[config.mk]
export PLATFORM = ihp-sg13g2
export DESIGN_NAME = regfile_sequencer
export DESIGN_NICKNAME = d
export VERILOG_FILES = /design/src/rtl/regfile_sequencer.sv
export SDC_FILE = /design/constraint.sdc
export NUM_CORES = 1
export LEC_CHECK = 0
export BUFFER_PORTS_ARGS = -buffer_cell sg13g2_buf_2
export CAP_MARGIN = 20
export CORE_MARGIN = 35
export CORE_UTILIZATION = 55
export CTS_BUF_LIST = sg13g2_buf_8
export CTS_CLUSTER_DIAMETER = 80
export DETAILED_ROUTE_END_ITERATION = 12
export PLACE_DENSITY = 0.85
export SYNTH_ARGS = -nofsm -noshare
export SYNTH_HDL_FRONTEND = slang
export SYNTH_SLANG_ARGS = --single-unit
[constraint.sdc]
create_clock -name clk -period 2.35 [get_ports clk]
set_clock_uncertainty 0.05 [all_clocks]
set_input_delay 0.235 -clock clk [delete_from_list [all_inputs] [get_ports clk]]
set_output_delay 0.235 -clock clk [all_outputs]
set_load 0.01 [all_outputs]
[src/rtl/regfile_sequencer.sv]
// Command-driven master for an external 8 x 32 register file: optional
// post-reset clearing walk, then one load/ALU/read operation per accepted command.
module regfile_sequencer #(
    parameter bit          INIT_CLEAR = 1'b1,
    parameter logic [31:0] INIT_VALUE = 32'h0000_0000
) (
    input  logic        clk,
    input  logic        cr,
    input  logic        cmd_valid,
    output logic        cmd_ready,
    input  logic [2:0]  cmd_op,
    input  logic [2:0]  cmd_rd,
    input  logic [2:0]  cmd_ra,
    input  logic [2:0]  cmd_rb,
    input  logic [31:0] cmd_imm,
    output logic        rsp_valid,
    input  logic        rsp_ready,
    output logic [31:0] rsp_data,
    output logic        rsp_carry,
    output logic [2:0]  Addr_A,
    output logic [2:0]  Addr_B,
    input  logic [31:0] QA,
    input  logic [31:0] QB,
    output logic        WE,
    output logic [2:0]  Addr_W,
    output logic [31:0] Di
);

    // state | meaning
    // INIT  | writing INIT_VALUE to r0..r7, one register per cycle
    // IDLE  | cmd_ready high, waiting for a command
    // READ  | QA/QB valid for latched ra/rb; result captured at the edge
    // WB    | WE high, register file captures Di at the end of the cycle
    // RSP   | response held until rsp_ready
    typedef enum logic [2:0] {S_INIT, S_IDLE, S_READ, S_WB, S_RSP} state_t;

    localparam logic [2:0] OP_LDI = 3'd0;
    localparam logic [2:0] OP_MOV = 3'd1;
    localparam logic [2:0] OP_ADD = 3'd2;
    localparam logic [2:0] OP_SUB = 3'd3;
    localparam logic [2:0] OP_AND = 3'd4;
    localparam logic [2:0] OP_OR  = 3'd5;
    localparam logic [2:0] OP_XOR = 3'd6;
    localparam logic [2:0] OP_RD  = 3'd7;

    state_t      state, state_nxt;
    logic [2:0]  init_cnt, init_cnt_nxt;
    logic [2:0]  op_q, op_nxt;
    logic [2:0]  rd_q, rd_nxt;
    logic [31:0] imm_q, imm_nxt;

    logic        cmd_ready_nxt, rsp_valid_nxt, rsp_carry_nxt, we_nxt;
    logic [31:0] rsp_data_nxt, di_nxt;
    logic [2:0]  addr_a_nxt, addr_b_nxt, addr_w_nxt;

    logic [32:0] sum_add, sum_sub;
    logic [31:0] alu_res;
    logic        alu_carry;

    // SUB carry is NOT borrow, taken from QA + ~QB + 1.
    always_comb begin
        sum_add   = {1'b0, QA} + {1'b0, QB};
        sum_sub   = {1'b0, QA} + {1'b0, ~QB} + 33'd1;
        alu_res   = QA;
        alu_carry = 1'b0;
        case (op_q)
            OP_LDI:  alu_res = imm_q;
            OP_ADD:  begin alu_res = sum_add[31:0]; alu_carry = sum_add[32]; end
            OP_SUB:  begin alu_res = sum_sub[31:0]; alu_carry = sum_sub[32]; end
            OP_AND:  alu_res = QA & QB;
            OP_OR:   alu_res = QA | QB;
            OP_XOR:  alu_res = QA ^ QB;
            default: alu_res = QA;
        endcase
    end

    always_comb begin
        state_nxt     = state;
        init_cnt_nxt  = init_cnt;
        op_nxt        = op_q;
        rd_nxt        = rd_q;
        imm_nxt       = imm_q;
        cmd_ready_nxt = cmd_ready;
        rsp_valid_nxt = rsp_valid;
        rsp_data_nxt  = rsp_data;
        rsp_carry_nxt = rsp_carry;
        addr_a_nxt    = Addr_A;
        addr_b_nxt    = Addr_B;
        addr_w_nxt    = Addr_W;
        di_nxt        = Di;
        we_nxt        = 1'b0;

        case (state)
            S_INIT: begin
                // Down-counter from 7; its complement gives ascending addresses.
                we_nxt     = 1'b1;
                addr_w_nxt = ~init_cnt;
                di_nxt     = INIT_VALUE;
                if (init_cnt == 3'd0) state_nxt = S_IDLE;
                else                  init_cnt_nxt = init_cnt - 3'd1;
            end
            S_IDLE: begin
                cmd_ready_nxt = 1'b1;
                if (cmd_valid && cmd_ready) begin
                    op_nxt        = cmd_op;
                    rd_nxt        = cmd_rd;
                    imm_nxt       = cmd_imm;
                    addr_a_nxt    = cmd_ra;
                    addr_b_nxt    = cmd_rb;
                    cmd_ready_nxt = 1'b0;
                    state_nxt     = S_READ;
                end
            end
            S_READ: begin
                di_nxt        = alu_res;
                rsp_data_nxt  = alu_res;
                rsp_carry_nxt = alu_carry;
                if (op_q == OP_RD) begin
                    rsp_valid_nxt = 1'b1;
                    state_nxt     = S_RSP;
                end else begin
                    we_nxt     = 1'b1;
                    addr_w_nxt = rd_q;
                    state_nxt  = S_WB;
                end
            end
            S_WB: begin
                rsp_valid_nxt = 1'b1;
                state_nxt     = S_RSP;
            end
            S_RSP: begin
                if (rsp_ready) begin
                    rsp_valid_nxt = 1'b0;
                    cmd_ready_nxt = 1'b1;
                    state_nxt     = S_IDLE;
                end
            end
            default: state_nxt = S_IDLE;
        endcase
    end

    always_ff @(posedge clk) begin
        if (!cr) begin
            state     <= INIT_CLEAR ? S_INIT : S_IDLE;
            init_cnt  <= 3'd7;
            op_q      <= 3'd0;
            rd_q      <= 3'd0;
            imm_q     <= 32'd0;
            cmd_ready <= 1'b0;
            rsp_valid <= 1'b0;
            rsp_data  <= 32'd0;
            rsp_carry <= 1'b0;
            Addr_A    <= 3'd0;
            Addr_B    <= 3'd0;
            Addr_W    <= 3'd0;
            Di        <= 32'd0;
            WE        <= 1'b0;
        end else begin
            state     <= state_nxt;
            init_cnt  <= init_cnt_nxt;
            op_q      <= op_nxt;
            rd_q      <= rd_nxt;
            imm_q     <= imm_nxt;
            cmd_ready <= cmd_ready_nxt;
            rsp_valid <= rsp_valid_nxt;
            rsp_data  <= rsp_data_nxt;
            rsp_carry <= rsp_carry_nxt;
            Addr_A    <= addr_a_nxt;
            Addr_B    <= addr_b_nxt;
            Addr_W    <= addr_w_nxt;
            Di        <= di_nxt;
            WE        <= we_nxt;
        end
    end

endmodule

==> flow_metrics.py <==
metrics = {
    "status": {
        "run_status": "finished with violations",
        "violations": "max-fanout violations",
    },
    "global_routing": {
        "global_route.overflow_total": 0,
        "wire_length_of_the_first_global_routing_pass_mm": 78.2,
        "antenna_violations_before_repair": 0,
        "grt_pass1_vias": 11296,
        "grt_use_total_pct": 10.3,
        "grt_start_max_net_pins": 17,
    },
    "die": {
        "start_util_pct": 56.9,
        "number_of_well_taps": 0,
        "fp.coreArea_um2": 32500,
        "die_h_um": 253,
        "fp-row-count": 47,
        "dieWidth_um": 253,
        "ioPinCount": 189,
        "die_area_um2": 64200,
    },
    "clock_tree": {
        "h-tree-depth": 5,
        "ctsLongestPathBuffers": 3,
        "root_buffer": "buf_8",
        "clkSlewWorstSetupHoldPaths_ns": 0.03,
        "ctsHoldBuffers": 0,
        "clock_insertion_delay_at_the_later_pin_of_the_skew_report_ns": 0.30,
        "cts_setup_buffers": 0,
        "cts.sinks": 121,
        "cts-buffers-inserted": 49,
        "tritoncts": "built",
        "post_cts_resized": 0,
    },
    "critical_path": {
        "regToRegStartpoint": "op_q[1]",
        "crit_required_ns": 2.48,
        "timing.critical_path.cells": "buf_2 > xnor2_1 > nor3_1 > nor2b_1 > nand4_1 > a21oi_2 > o21ai_1 > a221oi_1 > nor3_2 > a21oi_2 > xor2_1 > a221oi_1 > buf_2 > o21ai_1 > and2_1",
        "crit_path_launch": "QA[7]",
        "path_buf_inv": 2,
        "criticalPathCategory": "in -> reg",
        "worst_setup_path_start_kind": "input port",
        "crit_path_top_delay_cell": "nand4_1",
        "critical-path-max-stage-delay_ns": 0.30,
        "timing.critical_path.arrival_ns": 2.32,
        "cp-end-kind": "flop",
        "crit_fanout": 4,
        "worstSetupPathDepth": 15,
        "category_of_cells_accounting_for_the_largest_share_of_critical_path_delay": "compound AO/OA/AOI/OAI gates",
        "reg2regPathDepth": 11,
    },
    "sta": {
        "report.final.slew_viol_count": 0,
        "period_share_pct": 93.1,
        "final_period_minus_worst_setup_slack_ns": 2.19,
        "fanout_violations": 1,
        "slew_headroom_pct": 82.0,
        "grt_setup_unrepaired": "no",
        "finalWorstSetupSlack_ns": 0.163,
        "fmax_ghz": 0.457,
        "slew_at_the_pin_closest_to_its_max_slew_limit_ns": 0.450,
        "final_setup_violations": 0,
        "finalHoldViolCount": 0,
    },
    "routing": {
        "wl_per_cell_um": 27.5,
        "num_vias": 11825,
        "detail_route.vias_per_cell": 6.24,
        "number_of_drc_markers_after_the_initial_detailed_route_iteration": 917,
        "route.antenna.remaining_nets": 0,
        "wirelength_mm": 52.2,
        "drt_first_pass_iters": 5,
        "remaining_drc_errors": 0,
    },
    "logic_synthesis": {
        "mappedNetlistArea_um2": 18500,
        "synth_top_cell_by_area": "dfrbpq_1",
        "ys_ff_latch": 121,
        "synth_top_cell_area_share_pct": 32.1,
        "synthesis.yosys.warnings": 1,
        "ys_top_cells_by_area": "dfrbpq_1 32%, o21ai_1 8.8%, a21oi_1 8.3%",
        "synth.avg_cell_area_um2": 12.7,
        "synth-compound-area-share_pct": 25.8,
        "yosys_most_used_dff": "dfrbpq_1",
        "post_synth_and_or_nand_nor_area_fraction_pct": 24.8,
        "synth.mux.area_fraction_pct": 0.393,
        "seq_area_frac_synth_pct": 32.1,
        "post_synth_xor_area_fraction_pct": 7.54,
        "post_synth_num_cell_types": 39,
        "post_synth_inst_count": 1461,
        "combinational_family_with_the_most_area_after_synthesis": "compound AO/OA/AOI/OAI gates",
    },
    "placed_design": {
        "gp_routability_congestion": 0.559,
        "placedCellCount": 1838,
        "buffer_ports.inserted": 188,
        "placement.setup.worst_slack_ns": -0.0617,
        "half_perimeter_wire_length_of_the_detailed_placement_result_mm": 43.4,
    },
    "finish": {
        "syn2layout_area_growth_pct": 21.9,
        "final_common_cell": "buf_2",
        "share_of_post_route_cells_with_drive_strength_above_1_pct": 14.7,
        "nNetsFinal": 2001,
        "finish.cell_count_without_fillers": 1894,
        "fin_util_pct": 69.4,
        "number_of_antenna_repair_diodes": 0,
        "commonest_non_fill_non_tap_cells_in_the_layout": "208 x buf_2, 194 x buf_1, 180 x o21ai_1",
    },
    "job": {
        "number_of_maximum_capacitance_violations": 0,
    },
    "pwr": {
        "cellPowerDensity_nw_per_um2": 257,
        "worst_ir_drop_vdd_mv": 6.02,
        "leakage_nw": 741,
    },
    "hold_path": {
        "worst_hold_path_type": "in -> reg",
        "whs_path_depth": 3,
        "min-delay-start": "cmd_imm[4]",
    },
}
[kinds of logic after synthesis]
family	count (synthesis)
AO/OA/AOI/OAI	473
XOR/XNOR	96
buffers and inverters	212
flip-flops	121
multiplexers	4
other	1
AND/OR/NAND/NOR	554
[worst min-delay path, delay by kind of cell]
family	cells	cell delay (ns)
buffers and inverters	1	0.06
AOI/OAI and AO/OA	1	0.04
and+or+nand+nor	1	0.03
[synthesized netlist by cell type, types with 5 or more instances]
library cell	count
o21ai_1	180
nand2_1	171
a21oi_1	169
nor2_1	144
dfrbpq_1	121
buf_1	105
nand2b_1	69
xnor2_1	69
inv_1	60
a221oi_1	58
a22oi_1	46
nor2b_1	44
nand3_1	28
nor3_1	28
xor2_1	27
and2_1	21
buf_2	20
a21o_1	12
buf_4	12
or2_1	12
buf_8	10
nor4_1	8
and3_1	6
nand3b_1	6
a21oi_2	5
inv_2	5
[sequential cells by signal (all words and copies together) (netlist names)]
register / flops
Addr_W: 3
Addr_B: 3
imm_q: 32
WE: 1
Addr_A: 3
rsp_valid: 1
rsp_carry: 1
Di: 32
rsp_data: 32
state: 3
cmd_ready: 1
rd_q: 3
init_cnt: 3
op_q: 3
[stage by stage]
stage	TNS (ns)	instance area [µm²]	hold WS, ns	power, mW
after global routing	0	22500	0.0250	5.99
after floorplan	0	19400	0.234	3.32
after global placement	-0.0337	21300	0.227	3.48
final	0	22500	0.0519	5.80
after CTS	0	22500	0.0304	5.79
after detailed placement	-0.421	21300	0.231	3.50
[final timing paths]
path | endpoint | slack (ns)
min | imm_q[4] | 0.05
max | Di[30] | 0.16
max reg2reg | Di[11] | 0.43
min reg2reg | rsp_data[4] | 0.24
[metal layers]
metal	wire length (µm)	global-route usage [%]	share of wire (%)	vias up
Metal5	168	0.0690	0.32	-
Metal4	3840	0.415	7.4	18
Metal3	24100	17.3	46	657
Metal2	24100	24.3	46	5327
Metal1	-	-	-	5823
[power breakdown]
group	internal, mW	switching, mW	total [mW]
sequential	2.80	0.00490	2.80
combinational	0.289	0.420	0.709
clock	1.53	0.758	2.29
[final cells by class]
type                       count  area (µm²)
timing repair buffer         404        3340
tie                          121         878
clock buffer                  49        1160
sequential                   121        5930
clock inverter                 7        38.1
multi-input combinational   1127       10800
fill                        1682        9950
inverter                      65         363
Note: power is estimated with default switching activity, not from simulation.
